--- src/rtl/emu_dec_gen.sv ---
// emu_dec_gen: decimation strobe generator emitting one capture strobe every thr+1 enabled emu_clk cycles
module emu_dec_gen #(
   parameter int dec_bits = 1,
   parameter int smp_bits = 32
) (
   input  logic                emu_clk,
   input  logic                emu_rst_n,
   input  logic                emu_en,
   input  logic [dec_bits-1:0] emu_dec_thr,
   output logic                emu_dec_cmp,
   output logic [dec_bits-1:0] emu_dec_cnt,
   output logic [dec_bits-1:0] emu_dec_thr_act,
   output logic [smp_bits-1:0] emu_smp_cnt,
   output logic                emu_smp_sat
);
   typedef enum logic {IDLE, RUN} state_t;
   state_t              state_q, state_d;
   logic                cmp_q, cmp_d, sat_q, sat_d;
   logic [dec_bits-1:0] cnt_q, cnt_d, thr_q, thr_d;
   logic [smp_bits-1:0] smp_q, smp_d;
   logic                wrap;
   assign wrap = state_q == RUN && emu_en && cnt_q == thr_q;
   always_comb begin
      state_d = emu_en ? RUN : state_q;
      cmp_d   = wrap;
      cnt_d   = !emu_en ? cnt_q : (state_q == IDLE || wrap) ? '0 : cnt_q + 1'b1;
      thr_d   = (emu_en && (state_q == IDLE || wrap)) ? emu_dec_thr : thr_q;
      smp_d   = (wrap && !(&smp_q)) ? smp_q + 1'b1 : smp_q;
      sat_d   = &smp_d;
   end
   always_ff @(posedge emu_clk or negedge emu_rst_n) begin
      if (!emu_rst_n) begin
         state_q <= IDLE;
         cmp_q   <= 1'b0;
         cnt_q   <= '0;
         thr_q   <= '0;
         smp_q   <= '0;
         sat_q   <= 1'b0;
      end else begin
         state_q <= state_d;
         cmp_q   <= cmp_d;
         cnt_q   <= cnt_d;
         thr_q   <= thr_d;
         smp_q   <= smp_d;
         sat_q   <= sat_d;
      end
   end
   assign emu_dec_cmp     = cmp_q;
   assign emu_dec_cnt     = cnt_q;
   assign emu_dec_thr_act = thr_q;
   assign emu_smp_cnt     = smp_q;
   assign emu_smp_sat     = sat_q;
endmodule
--- config.mk ---
export PLATFORM = ihp-sg13g2
export DESIGN_NAME = emu_dec_gen
export DESIGN_NICKNAME = d
export VERILOG_FILES = /design/src/rtl/emu_dec_gen.sv
export SDC_FILE = /design/constraint.sdc
export NUM_CORES = 1
export LEC_CHECK = 0
export ABC_AREA = 1
export BUFFER_PORTS_ARGS = -buffer_cell sg13g2_buf_4
export CELL_PAD_IN_SITES_DETAIL_PLACEMENT = 1
export CELL_PAD_IN_SITES_GLOBAL_PLACEMENT = 1
export CORE_MARGIN = 20
export CORE_UTILIZATION = 46
export CTS_CLUSTER_SIZE = 5
export DETAILED_ROUTE_END_ITERATION = 6
export PLACE_DENSITY_LB_ADDON = 0.1
export SETUP_SLACK_MARGIN = 0.15
export SLEW_MARGIN = 10
export SYNTH_ARGS = -nofsm -noshare
export SYNTH_HDL_FRONTEND = slang
export SYNTH_SLANG_ARGS = --single-unit
--- constraint.sdc ---
create_clock -name emu_clk -period 3.5 [get_ports emu_clk]
set_clock_uncertainty 0.2 [all_clocks]
set_input_delay 0 -clock emu_clk [delete_from_list [all_inputs] [get_ports emu_clk]]
set_output_delay 0 -clock emu_clk [all_outputs]
set_load 0.02 [all_outputs]
### Yosys cells after proc, flatten, opt, wreduce, memory -nomap -nowiden

Cells that the tools add are included.

* input port bits: 4
* output and inout bits: 36
* flip-flop bits (word level): 37

* reduce and logical (&&, ||, !) cells: 8
* $add $sub $neg: 2
* bitwise operators: 1
* muxes and demuxes: 2
* equality and inequality tests: 1

Operators by type and width (count)
* 32-bit AND reduction: 2
* 32-bit by 1-bit adder with 32-bit output (second input constant): 1
* 32-bit 2-to-1 mux: 1
* 1-bit logical AND: 4
* 1-bit adder (second input constant): 1
* 1-bit == test: 1
* 1-bit logical NOT: 1
* 1-bit logical OR: 1
* 1-bit 2-to-1 mux: 1
* 1-bit NOT: 1

### Depth between registers and ports, before layout

Gate-level depths: netlist of the first run.

* word-level depth: 5
* gate-level depth with buffers: 15

### Least setup slack after synthesis of the first run

OpenSTA, ideal clock, no wires.

* path type: register to register
* start point: register smp_q[2], in the netlist emu_smp_cnt[2]
* end point: register sat_q, in the netlist emu_smp_sat
* data arrival time: 1.419 ns
* stages on the path, launching flop included: 16
* setup time: 0.121 ns
* slack: 1.760 ns
* cells stage by stage: dfrbpq_1 -> nand2_2 -> nor2_2 -> nand2_2 -> nor3_2 -> nand4_1 -> buf_4 -> nand3_1 -> nand2_1 -> nand2_2 -> nand2_2 -> nor2_2 -> nand2_2 -> nor2_2 -> nand3_1 -> nor2b_1

* cells in the longest elaborated chain, start to end: 5
* elaborated cells on any way between the ends: 6

RTL lines
* from (decl): RTL line 20 `logic [smp_bits-1:0] smp_q, smp_d;`
* from (signal assigned): RTL line 44 `smp_q <= smp_d;`
* branches (longest 3 deep; another with 32-bit by 1-bit adder with 32-bit output)
* 32-bit 2-to-1 mux (*): RTL line 28 `smp_d = (wrap && !(&smp_q)) ? smp_q + 1'b1 : smp_q;`
* net smp_d[14]: RTL line 20
* 32-bit AND reduction (*): RTL line 29 `sat_d = &smp_d;`
* net sat_d: RTL line 18 `logic cmp_q, cmp_d, sat_q, sat_d;`
* to (signal assigned): RTL line 45 `sat_q <= sat_d;`
* to (decl): RTL line 18

Mark *: on every way through the listed nets, which the timed path passes.
A chain may end at the register's enable or synchronous reset.

### Worst setup path after layout of the first run

* start point: register smp_q[8], in the netlist emu_smp_cnt[8]
* end point: register sat_q, in the netlist emu_smp_sat

* cells in the longest elaborated chain, start to end: 5
* elaborated cells on any way between the ends: 6

RTL lines (RTL line)
* branches (longest 3 deep; another with 32-bit by 1-bit adder with 32-bit output)
* 32-bit 2-to-1 mux (*): 28
* 32-bit AND reduction (*): 29
* net sat_d: 18

Marked as above.

==> metrics.log, run 1 <==
INFO  metric run_status = completed
INFO  metric post_route_cells_drive_above_1_share = about a quarter
INFO  metric synth.top_cell.area_share = approximately 52%
INFO  metric synth.net_count = 237
INFO  metric critical_path_required = around 3400 ps
INFO  metric min_path_type = primary input to async pin
INFO  metric via_count_of_the_first_global_routing_pass = 1702
INFO  metric core_area = about 7200 um^2
INFO  metric dp_hpwl = around 5.7 mm
INFO  metric timing_worst_slew_pin_value = approximately 320 ps
INFO  metric cts-root-buf = buf_4
INFO  metric htreeDepth = 3
INFO  metric setup_repair_after_global_routing_missed_its_margin = no
INFO  metric power.combinational.fraction = a little under a quarter
INFO  metric clkLatencyLatePin = around 230 ps
INFO  metric syn_area_per_cell = around 15 um^2
INFO  metric number_of_antenna_violations_at_the_first_check_in_global_routing = 0
INFO  metric clock_power_share = between 15 and 20%
INFO  metric cts.sinks = 37
INFO  metric die_w = between 100 and 150 um
INFO  metric maximum_number_of_pins_on_one_net_before_global_route_repair = 9
INFO  metric proportion_of_synthesized_area_in_mux_cells = less than 1%
INFO  metric detailedPlace.worstSlack = 1350 ps
INFO  metric dpl-instance-area = 4110 um^2
INFO  metric tritoncts_clock_tree = built
INFO  metric wire_length_of_the_first_global_routing_pass = 11.0 mm
INFO  metric nNetsFinal = 296
INFO  metric num_io_pins = 40
INFO  metric netlist_area = about 3500 um^2
INFO  metric vias_per_cell = between 5 and 6
INFO  metric critical_path_arrival = just over 2000 ps
INFO  metric n_antenna_cell = 0
INFO  metric synth_comb_area_leader = simple AND/OR/NAND/NOR gates
INFO  metric rows = 22
INFO  metric synth_compound_gate_area_share = approximately 1.1%
INFO  metric clk_pin_slew = 40 ps
INFO  metric timing.slew.headroom = 87.0%
INFO  metric timing.final.max_slew_violations = 0
INFO  metric ctsLongestPathBuffers = 2
INFO  metric initial_utilization = between 40% and 50%
INFO  metric achievable-frequency = 467 MHz
INFO  metric cts_inserted_buffers = 9
INFO  metric drc = 0
INFO  metric drtPass1Iterations = 4
INFO  metric yosysWarnings = 1
INFO  metric timing.critical_path.to_type = flip-flop
INFO  metric synth_simple_gate_area_share = 33.5%
INFO  metric setup_ws = approximately 1400 ps
INFO  metric gp_congestion = between 0.4 and 0.5
INFO  metric min_period = about 2100 ps
INFO  metric final_antenna_net_count = 0
INFO  metric postSynthCellCount = around 230
INFO  metric timing.critical_path.fanout_max = 7
INFO  metric cellLeakagePower = between 0.15 and 0.2 uW
INFO  metric xor_and_xnor_fraction_of_the_mapped_netlist_area = roughly 6.6%
INFO  metric metal4RoutedLength = roughly 47 um
INFO  metric ys_ff_latch = 37
INFO  metric wl_metal2 = around 4.0 mm
INFO  metric fanout_violations = 0
INFO  metric post-synth-top-area-cell = dfrbpq_1
INFO  metric timing.setup.critical_path_class = flip-flop to flip-flop
INFO  metric wl_per_cell = 23.9 um
INFO  metric p_int = about 860 uW
INFO  metric synthTopCellsByArea = dfrbpq_1, nand2_1, inv_1, nand3_1, xnor2_1
INFO  metric track_usage = approximately 6.3%
INFO  metric timing.final.crit_share = around three fifths
INFO  metric globalRouteOverflowTotal = 0
INFO  metric power.switching = around 280 uW
INFO  metric dr_wl_metal3 = just under 3 mm
INFO  metric seq_area_frac_synth = 51.6%
INFO  metric starting_drc_count_in_detailed_routing = between 60 and 70
INFO  metric final.setup.tns = 0 ps
INFO  metric taps = 0
INFO  metric dieHeight = 127 um
INFO  metric drt_wl_total = roughly 7.0 mm
INFO  metric p_total = 1140 uW
INFO  metric ys_types = 22
INFO  metric postLayoutCellArea = between 4000 and 5000 um^2
INFO  metric maxCapViolations = 0
INFO  metric postCtsResizedCells = 0
INFO  metric finalSetupViolCount = 0
INFO  metric seq_power_share = 60.4%
INFO  metric final_core_util = between 50% and 60%
INFO  metric sw_frac_of_total = 24.9%
INFO  metric dr_total_vias = approximately 1600
INFO  metric pwr_density_cell = 265 nW/um^2
INFO  metric area.growth.synth_to_final = 22.7%
INFO  metric irDropWorstVdd = 0.00279 V
INFO  metric buffer_ports.inserted = 39
INFO  metric floorplan.die_area = between 15000 and 20000 um^2
INFO  metric hold_violations = 0
INFO  metric timing.critical_path.from_type = flip-flop
-- cells in the final DEF, fill, tap and decap left out --
cell type,synthesis,layout
a21oi_1,1,1
a22oi_1,1,1
and2_1,1,1
buf_1,1,8
buf_4,1,48
dfrbpq_1,37,37
dlygate4sd3_1,0,3
inv_1,39,42
mux2_1,1,1
nand2_1,46,46
nand2_2,10,10
nand2b_1,7,7
nand3_1,20,20
nand4_1,13,13
nor2_1,17,17
nor2_2,8,8
nor2b_1,5,5
nor2b_2,1,1
nor3_1,4,4
nor3_2,2,2
o21ai_1,2,2
xnor2_1,11,11
xor2_1,5,5
-- state kept, by name (all words and copies together), names as in the netlist --
register	cells
emu_dec_thr_act	1
state_q	1
emu_smp_sat	1
emu_smp_cnt	32
emu_dec_cnt	1
emu_dec_cmp	1
-- power groups by stage --
| stage | clock network, uW | registers, uW | logic, uW |
|---|---|---|---|
| 2_1_floorplan | 0 | 720 | 109 |
| 4_1_cts | 198 | 691 | 264 |
| 3_5_place_dp | 0 | 697 | 260 |
| 6_report | 191 | 690 | 261 |
| 3_3_place_gp | 0 | 694 | 255 |
| 5_1_grt | 213 | 696 | 287 |
-- worst max-delay path, stage by stage (launching register included) --
cell      delay, ps
dfrbpq_1        250
nand2_2         100
nor2_1          120
nand2_1         100
nor3_2          150
nand4_1         240
buf_1           190
nand2_1          90
nor2_1           70
nand2_1          90
nand2_1         100
nor2_1           70
nand2_1          60
nor2b_1          60
nand3_1          80
nor2b_1          50
-- final cells by class --
cell class	instances	area (um^2)
inverters	39	212
repair buffers	50	673
flip-flops and latches	37	1810
clock inverters	3	16.3
clock buffers	9	131
multi-input cells	155	1460
fillers	496	2920
-- synthesized netlist by cell type --
master    number
a21oi_1        1
a22oi_1        1
and2_1         1
buf_1          1
buf_4          1
dfrbpq_1      37
inv_1         39
mux2_1         1
nand2_1       46
nand2_2       10
nand2b_1       7
nand3_1       20
nand4_1       13
nor2_1        17
nor2_2         8
nor2b_1        5
nor2b_2        1
nor3_1         4
nor3_2         2
o21ai_1        2
xnor2_1       11
xor2_1         5
-- layer usage --
metal / vias to the layer above / global-route usage [%] / share of wire (%)
Metal5: - / 0 / 0
Metal1: 881 / - / -
Metal3: 10 / 9.60 / 42
Metal2: 725 / 16.6 / 57
Metal4: 0 / 0 / 0.67
-- logic make-up (layout without fill, tap and decap cells) --
kind of cell | after synthesis | in the layout
AOI/OAI and AO/OA | 4 | 4
xor gates and xnor gates | 16 | 16
buffers and inverters | 41 | 101
DFF | 37 | 37
muxes | 1 | 1
and+or+nand+nor | 134 | 134
-- repair_timing --
item,CTS,global route
hold buffers,3,0
hold endpoints to repair,13,0
setup buffers,0,0
-- stage by stage --
step / cells / hold WS (ps)
4_1_cts: 293 / 103
6_report: 293 / 115
3_5_place_dp: 278 / -15.9
5_1_grt: 293 / 99.8
3_3_place_gp: 278 / -35.6
2_1_floorplan: 233 / -126
-- final timing paths --
path                            startpoint               to  slack (ps)  cells past startpoint
setup / recovery            emu_smp_cnt[8]      emu_smp_sat        1360                     15
hold / removal                   emu_rst_n  emu_smp_cnt[19]         120                      2
setup reg to reg            emu_smp_cnt[8]      emu_smp_sat        1360                     15
hold reg to reg            emu_smp_cnt[11]  emu_smp_cnt[11]         120                      1
max in group asynchronous        emu_rst_n  emu_smp_cnt[31]        2260                      5
min in group emu_clk       emu_smp_cnt[11]  emu_smp_cnt[11]         120                      1
No activity file was read; power rests on OpenSTA's default activity.
==> inputs of run 2 (changes only) <==
- ABC_AREA: 1 -> 0
- CORE_UTILIZATION: 46 -> 44
- clock period: 3.5 -> 2.1 ns (I/O delays scaled with it)
==> run 2 against run 1 <==
Clock power increased by 72%. Synthesized cell count decreased by 26%. Via count decreased by 6.9%. Total power increased by 50%.
==> metrics.log, run 2 <==
INFO  metric run_status = completed
INFO  metric whs = approximately 110 ps
INFO  metric globalRouteOverflowTotal = 0
INFO  metric reg2reg_slack = approximately 270 ps
INFO  metric num_io_pins = 40
INFO  metric synth_top_cells_by_count = dfrbpq_1, nand3_1, xnor2_1
INFO  metric ys_ff_latch = 37
INFO  metric postSynthCellCount = 173
INFO  metric pwr_density_cell = 409 nW/um^2
INFO  metric synthTopCellsByArea = dfrbpq_1, xnor2_1, nand3_1, xor2_1, nand4_1
INFO  metric timing.critical_path.fanout_max = 6
INFO  metric buffer_ports.inserted = 39
INFO  metric area.growth.synth_to_final = 27.8%
INFO  metric synth.top_cell.area_share = between 50% and 60%
INFO  metric tritoncts_clock_tree = built
INFO  metric dr_total_vias = around 1500
INFO  metric syn_area_per_cell = roughly 19 um^2
INFO  metric number_of_antenna_violations_at_the_first_check_in_global_routing = 0
INFO  metric cts_inserted_buffers = 9
INFO  metric gp_congestion = between 0.5 and 0.6
INFO  metric clk_pin_slew = ~40 ps
INFO  metric yosysWarnings = 1
INFO  metric cts.sinks = 37
INFO  metric flip_flop_cell_with_the_highest_count_after_synthesis = dfrbpq_1
INFO  metric timing.slew.headroom = between 80 and 90%
INFO  metric crit_chain = nand4_1, buf_4, nor3_2, and2_1, a21o_1, xnor2_1, nand3b_1, nor4_2
INFO  metric cellLeakagePower = 0.188 uW
INFO  metric critical_path_arrival = 1720 ps
INFO  metric track_usage = 6.53%
INFO  metric nNetsFinal = 248
INFO  metric taps = 0
INFO  metric final_common_cell = buf_4
INFO  metric drtPass1Iterations = 4
INFO  metric rows = 22
INFO  metric timing.setup.critical_path_class = flip-flop to flip-flop
INFO  metric worstSetupStartpoint = emu_smp_cnt[17]
INFO  metric starting_drc_count_in_detailed_routing = 50
INFO  metric hold_violations = 0
INFO  metric timing.critical_path.slowest_cell_delay = between 200 and 250 ps
INFO  metric die_w = between 100 and 150 um
INFO  metric n_antenna_cell = 0
INFO  metric clkLatencyLatePin = approximately 230 ps
INFO  metric fanout_violations = 0
INFO  metric drc = 0
INFO  metric final_antenna_net_count = 0
INFO  metric critical_path_required = roughly 2000 ps
INFO  metric setup_repair_after_global_routing_missed_its_margin = no
INFO  metric timing.critical_path.from_type = flip-flop
INFO  metric min_period = about 1800 ps
INFO  metric timing_worst_slew_pin_value = 256 ps
INFO  metric dieHeight = approximately 130 um
INFO  metric ctsLongestPathBuffers = 2
INFO  metric min_path_type = flip-flop to flip-flop
INFO  metric maxCapViolations = 0
INFO  metric groute.layer.metal3.usage = roughly a tenth
INFO  metric post-synth-top-area-cell = dfrbpq_1
INFO  metric floorplan.die_area = 15900 um^2
INFO  metric global_route.usage.metal4 = less than 1%
INFO  metric seq_area_frac_synth = a little under three fifths
INFO  metric grt-busiest-layer = Metal2
INFO  metric synth.net_count = 177
INFO  metric htreeDepth = 3
INFO  metric initial_utilization = 45.8%
INFO  metric irDropWorstVdd = 0.00547 V
INFO  metric worst_path_max_delay_cell = dfrbpq_1
INFO  metric flip_flop_count_of_the_largest_register_after_layout = 32
INFO  metric timing.final.crit_share = 87.2%
INFO  metric layout_common_cells = buf_4, dfrbpq_1, nand3_1
INFO  metric hp-start = emu_smp_cnt[26]
INFO  metric netlist_area = 3270 um^2
INFO  metric achievable-frequency = about 550 MHz
INFO  metric vias_per_cell = around 6.1
INFO  metric critPathCapture = emu_smp_sat
INFO  metric wl_per_cell = a little under 30 um
INFO  metric dp_hpwl = around 5.6 mm
INFO  metric ys_types = 27
INFO  metric timing.critical_path.to_type = flip-flop
INFO  metric critical_path.reg2reg.endpoint = emu_smp_sat
INFO  metric drt_wl_total = 7.24 mm
INFO  metric post_route_cells_drive_above_1_share = between 20 and 25%
INFO  metric worstRegToRegCells = 8
INFO  metric finalSetupViolCount = 0
INFO  metric wire_length_of_the_first_global_routing_pass = ~11 mm
INFO  metric via_count_of_the_first_global_routing_pass = about 1600
INFO  metric final.setup.tns = 0 ps
INFO  metric cts-root-buf = buf_4
INFO  metric timing.final.max_slew_violations = 0
INFO  metric yosys.cell_count.top_type = dfrbpq_1
INFO  metric worst_r2r_startpoint = emu_smp_cnt[17]
INFO  metric maximum_number_of_pins_on_one_net_before_global_route_repair = 9
INFO  metric core_area = 7150 um^2
INFO  metric metal2_usage = about 18%
-- run 2: critical path: cells and delay by family (launching register included) --
family                    cells  cell delay [ps]
DFF                           1              240
and+or+nand+nor               5              840
AOI/OAI and AO/OA             1              170
buffers and inverters         1              120
xor gates and xnor gates      1              140
-- run 2: cell type report --
type | count | area [um^2]
Inverter | 9 | 49.0
Timing Repair Buffer | 60 | 762
Clock inverter | 3 | 16.3
Multi-Input combinational cell | 127 | 1410
Sequential cell | 37 | 1810
Fill cell | 459 | 2960
Clock buffer | 9 | 131
-- run 2: power by group --
group	switching, uW	internal, uW
registers	65.7	1040
logic	147	126
clock network	166	161
-- run 2: timing repair --
| action | CTS | global route |
|---|---|---|
| endpoints found under the setup margin | 1 | 1 |
| hold buffers | 3 | 0 |
| setup buffers | 3 | 10 |
| resized for setup | 0 | 1 |
| hold endpoints to repair | 19 | 0 |
| pin swaps | 1 | 5 |
-- run 2: kinds of logic after synthesis --
logic type	share of synthesized area, %
xor gates and xnor gates	12.4
DFF	55.3
and+or+nand+nor	28.3
AOI/OAI and AO/OA	2.49
buffers and inverters	1.50
-- run 2: through the flow --
stage | utilization, % | instance area [um^2] | setup WS [ps] | std cells | total power (uW)
floorplan | - | 3270 | 374 | 173 | 1240
global placement | 54.3 | 3880 | 238 | 217 | 1380
global route | 58.6 | 4190 | 127 | 245 | 1780
detailed placement | 54.3 | 3880 | 144 | 217 | 1390
CTS | 57.3 | 4100 | 240 | 235 | 1730
finish | 58.6 | 4190 | 270 | 245 | 1710
-- run 2: worst min-delay path by stage --
stage | cells past startpoint | to | slack [ps]
final | 1 | emu_smp_cnt[26] | 110
after global routing | 3 | emu_dec_cnt | 110
after CTS | 3 | emu_dec_cnt | 100
after detailed placement | 2 | emu_dec_cnt | -20
after global placement | 2 | emu_dec_cnt | -30
after floorplan | 1 | emu_dec_cnt | -130
-- run 2: routing by layer --
| metal | vias to the layer above | wire length (um) |
|---|---|---|
| Metal4 | 0 | 120 |
| Metal2 | 704 | 4110 |
| Metal3 | 20 | 3000 |
| Metal5 | - | 0 |
| Metal1 | 780 | - |
==> inputs of run 3 (changes only) <==
- GPL_TIMING_DRIVEN: default -> 0
- RECOVER_POWER: default -> 100
==> run 3 against run 2 <==
Non-clock buffer count rose by 9. Cell area decreased by 5.5%. Sequential power barely moved. Die area unchanged. Critical path depth did not move. Worst hold slack lost 6.4 ps. Final cell count rose by 3.7%. Total power down 3.8%. Count of clock-buffer cells in the layout unchanged. Via count is 3.7% higher. Sequential share of layout area increased by 2.5 points. Critical endpoint unchanged.
==> metrics.log, run 3 (synthesis gave the netlist of run 2 again) <==
INFO  metric ctsLongestPathBuffers = 2
INFO  metric finalSetupViolCount = 0
INFO  metric timing.setup.critical_path_class = flip-flop to flip-flop
INFO  metric timing_worst_slew_pin_value = around 240 ps
INFO  metric crit_chain = nand4_1, nor4_2, buf_1, and4_1, nand3_1, xnor2_1, nand3_1, nor4_2
INFO  metric maxCapViolations = 0
INFO  metric globalRouteOverflowTotal = 0
INFO  metric drc = 0
INFO  metric wl_per_cell = ~28 um
INFO  metric wire_length_of_the_first_global_routing_pass = between 10 and 15 mm
INFO  metric dp_hpwl = between 5 and 6 mm
INFO  metric cellLeakagePower = 0.192 uW
INFO  metric num_io_pins = 40
INFO  metric core_area = about 7100 um^2
INFO  metric final_common_cell = buf_1
INFO  metric irDropWorstVdd = around 0.005 V
INFO  metric critical_path_arrival = 1770 ps
INFO  metric metal4RoutedLength = 224 um
INFO  metric tritoncts_clock_tree = built
INFO  metric floorplan.die_area = 15900 um^2
INFO  metric drtPass1Iterations = 4
INFO  metric flip_flop_count_of_the_largest_register_after_layout = 32
INFO  metric timing.final.max_slew_violations = 0
INFO  metric dieHeight = 126 um
INFO  metric area.growth.synth_to_final = 20.8%
INFO  metric cts_inserted_buffers = 9
INFO  metric vias_per_cell = about 6.1
INFO  metric n_antenna_cell = 0
INFO  metric critical_path_required = about 2000 ps
INFO  metric run_status = completed
INFO  metric htreeDepth = 3
INFO  metric post_route_cells_drive_above_1_share = between 7 and 8%
INFO  metric timing.slew.headroom = roughly nine tenths
INFO  metric hold_violations = 0
INFO  metric pwr_density_cell = roughly 420 nW/um^2
INFO  metric track_usage = approximately 6.2%
INFO  metric initial_utilization = between 40% and 50%
INFO  metric final.setup.tns = 0 ps
INFO  metric buffer_ports.inserted = 39
INFO  metric starting_drc_count_in_detailed_routing = between 100 and 150
INFO  metric final_core_util = roughly 55%
INFO  metric fanout_violations = 0
INFO  metric timing.critical_path.fanout_max = 7
INFO  metric cts-root-buf = buf_4
INFO  metric number_of_antenna_violations_at_the_first_check_in_global_routing = 0
INFO  metric clkLatencyLatePin = 220 ps
INFO  metric achievable-frequency = between 500 and 600 MHz
INFO  metric timing.critical_path.slowest_cell_delay = ~260 ps
INFO  metric maximum_number_of_pins_on_one_net_before_global_route_repair = 9
INFO  metric nNetsFinal = 257
INFO  metric wl_metal2 = 3.86 mm
INFO  metric timing.final.crit_share = 89.7%
INFO  metric timing.critical_path.to_type = flip-flop
INFO  metric rows = 22
INFO  metric clk_pin_slew = 40 ps
INFO  metric dr_wl_metal3 = ~3.0 mm
INFO  metric final_antenna_net_count = 0
INFO  metric min_period = about 1900 ps
INFO  metric min_path_type = flip-flop to flip-flop
INFO  metric cts.sinks = 37
INFO  metric setup_repair_after_global_routing_missed_its_margin = no
INFO  metric via_count_of_the_first_global_routing_pass = around 1600
INFO  metric drt_wl_total = about 7 mm
INFO  metric taps = 0
INFO  metric die_w = between 100 and 150 um
INFO  metric timing.critical_path.from_type = flip-flop
INFO  metric dr_total_vias = 1559
INFO  metric layout_common_cells = buf_1, dfrbpq_1, nand3_1
INFO  metric gp_congestion = around 0.5
INFO  metric worst_path_max_delay_cell = and4_1
[run 3: final timing paths]
path / from / endpoint / slack [ps] / cells after the start
worst max-delay path: emu_smp_cnt[2] / emu_smp_sat / 220 / 8
worst min-delay path: emu_smp_cnt[22] / emu_smp_cnt[22] / 110 / 1
worst max register to register: emu_smp_cnt[2] / emu_smp_sat / 220 / 8
worst min register to register: emu_smp_cnt[22] / emu_smp_cnt[22] / 110 / 1
max in group asynchronous: emu_rst_n / emu_smp_cnt[0] / 770 / 5
min in group asynchronous: emu_rst_n / emu_smp_cnt[23] / 400 / 3
[run 3: where the power goes]
part / switching [uW] / total [uW] / internal [uW]
logic: 142 / 223 / 80.9
clock network: 158 / 320 / 161
registers: 61.1 / 1100 / 1040
[run 3: worst max-delay path, delay by kind of cell, from the launching register on]
family	cells	cell delay (ps)
AND/OR/NAND/NOR	6	980
flip-flops	1	250
buffers and inverters	1	160
XOR/XNOR	1	160
[run 3: layout make-up]
class                      instances  area, um^2
timing repair buffer              69         553
clock inverter                     3        16.3
inverter                           9        49.0
multi-input combinational        127        1400
fill                             480        3190
clock buffer                       9         131
sequential                        37        1810
[run 3: repair_timing]
action | in CTS | in global routing
gates resized for setup | 0 | 1
hold buffers | 3 | 0
pin swaps | 1 | 9
endpoints found under the hold margin | 9 | 0
endpoints found under the setup margin | 1 | 1
setup buffers | 4 | 17
[run 3: per-stage QoR]
stage,setup slack [ps],instances,total power (uW),cell area [um^2],hold WS [ps]
2_1_floorplan,374,173,1240,3270,-126
3_3_place_gp,142,212,1370,3840,-33.8
3_5_place_dp,118,218,1380,3880,-22.5
4_1_cts,193,237,1710,4110,111
5_1_grt,76.1,254,1720,3960,105
6_report,215,254,1650,3960,105
[run 3: per-layer routing]
metal   up-vias  share of wire, %  global-route usage, %
Metal1      798                 -                      -
Metal5        -                 0                      0
Metal2      731                55                   16.9
Metal4        0               3.2                      0
Metal3       30                42                   9.09
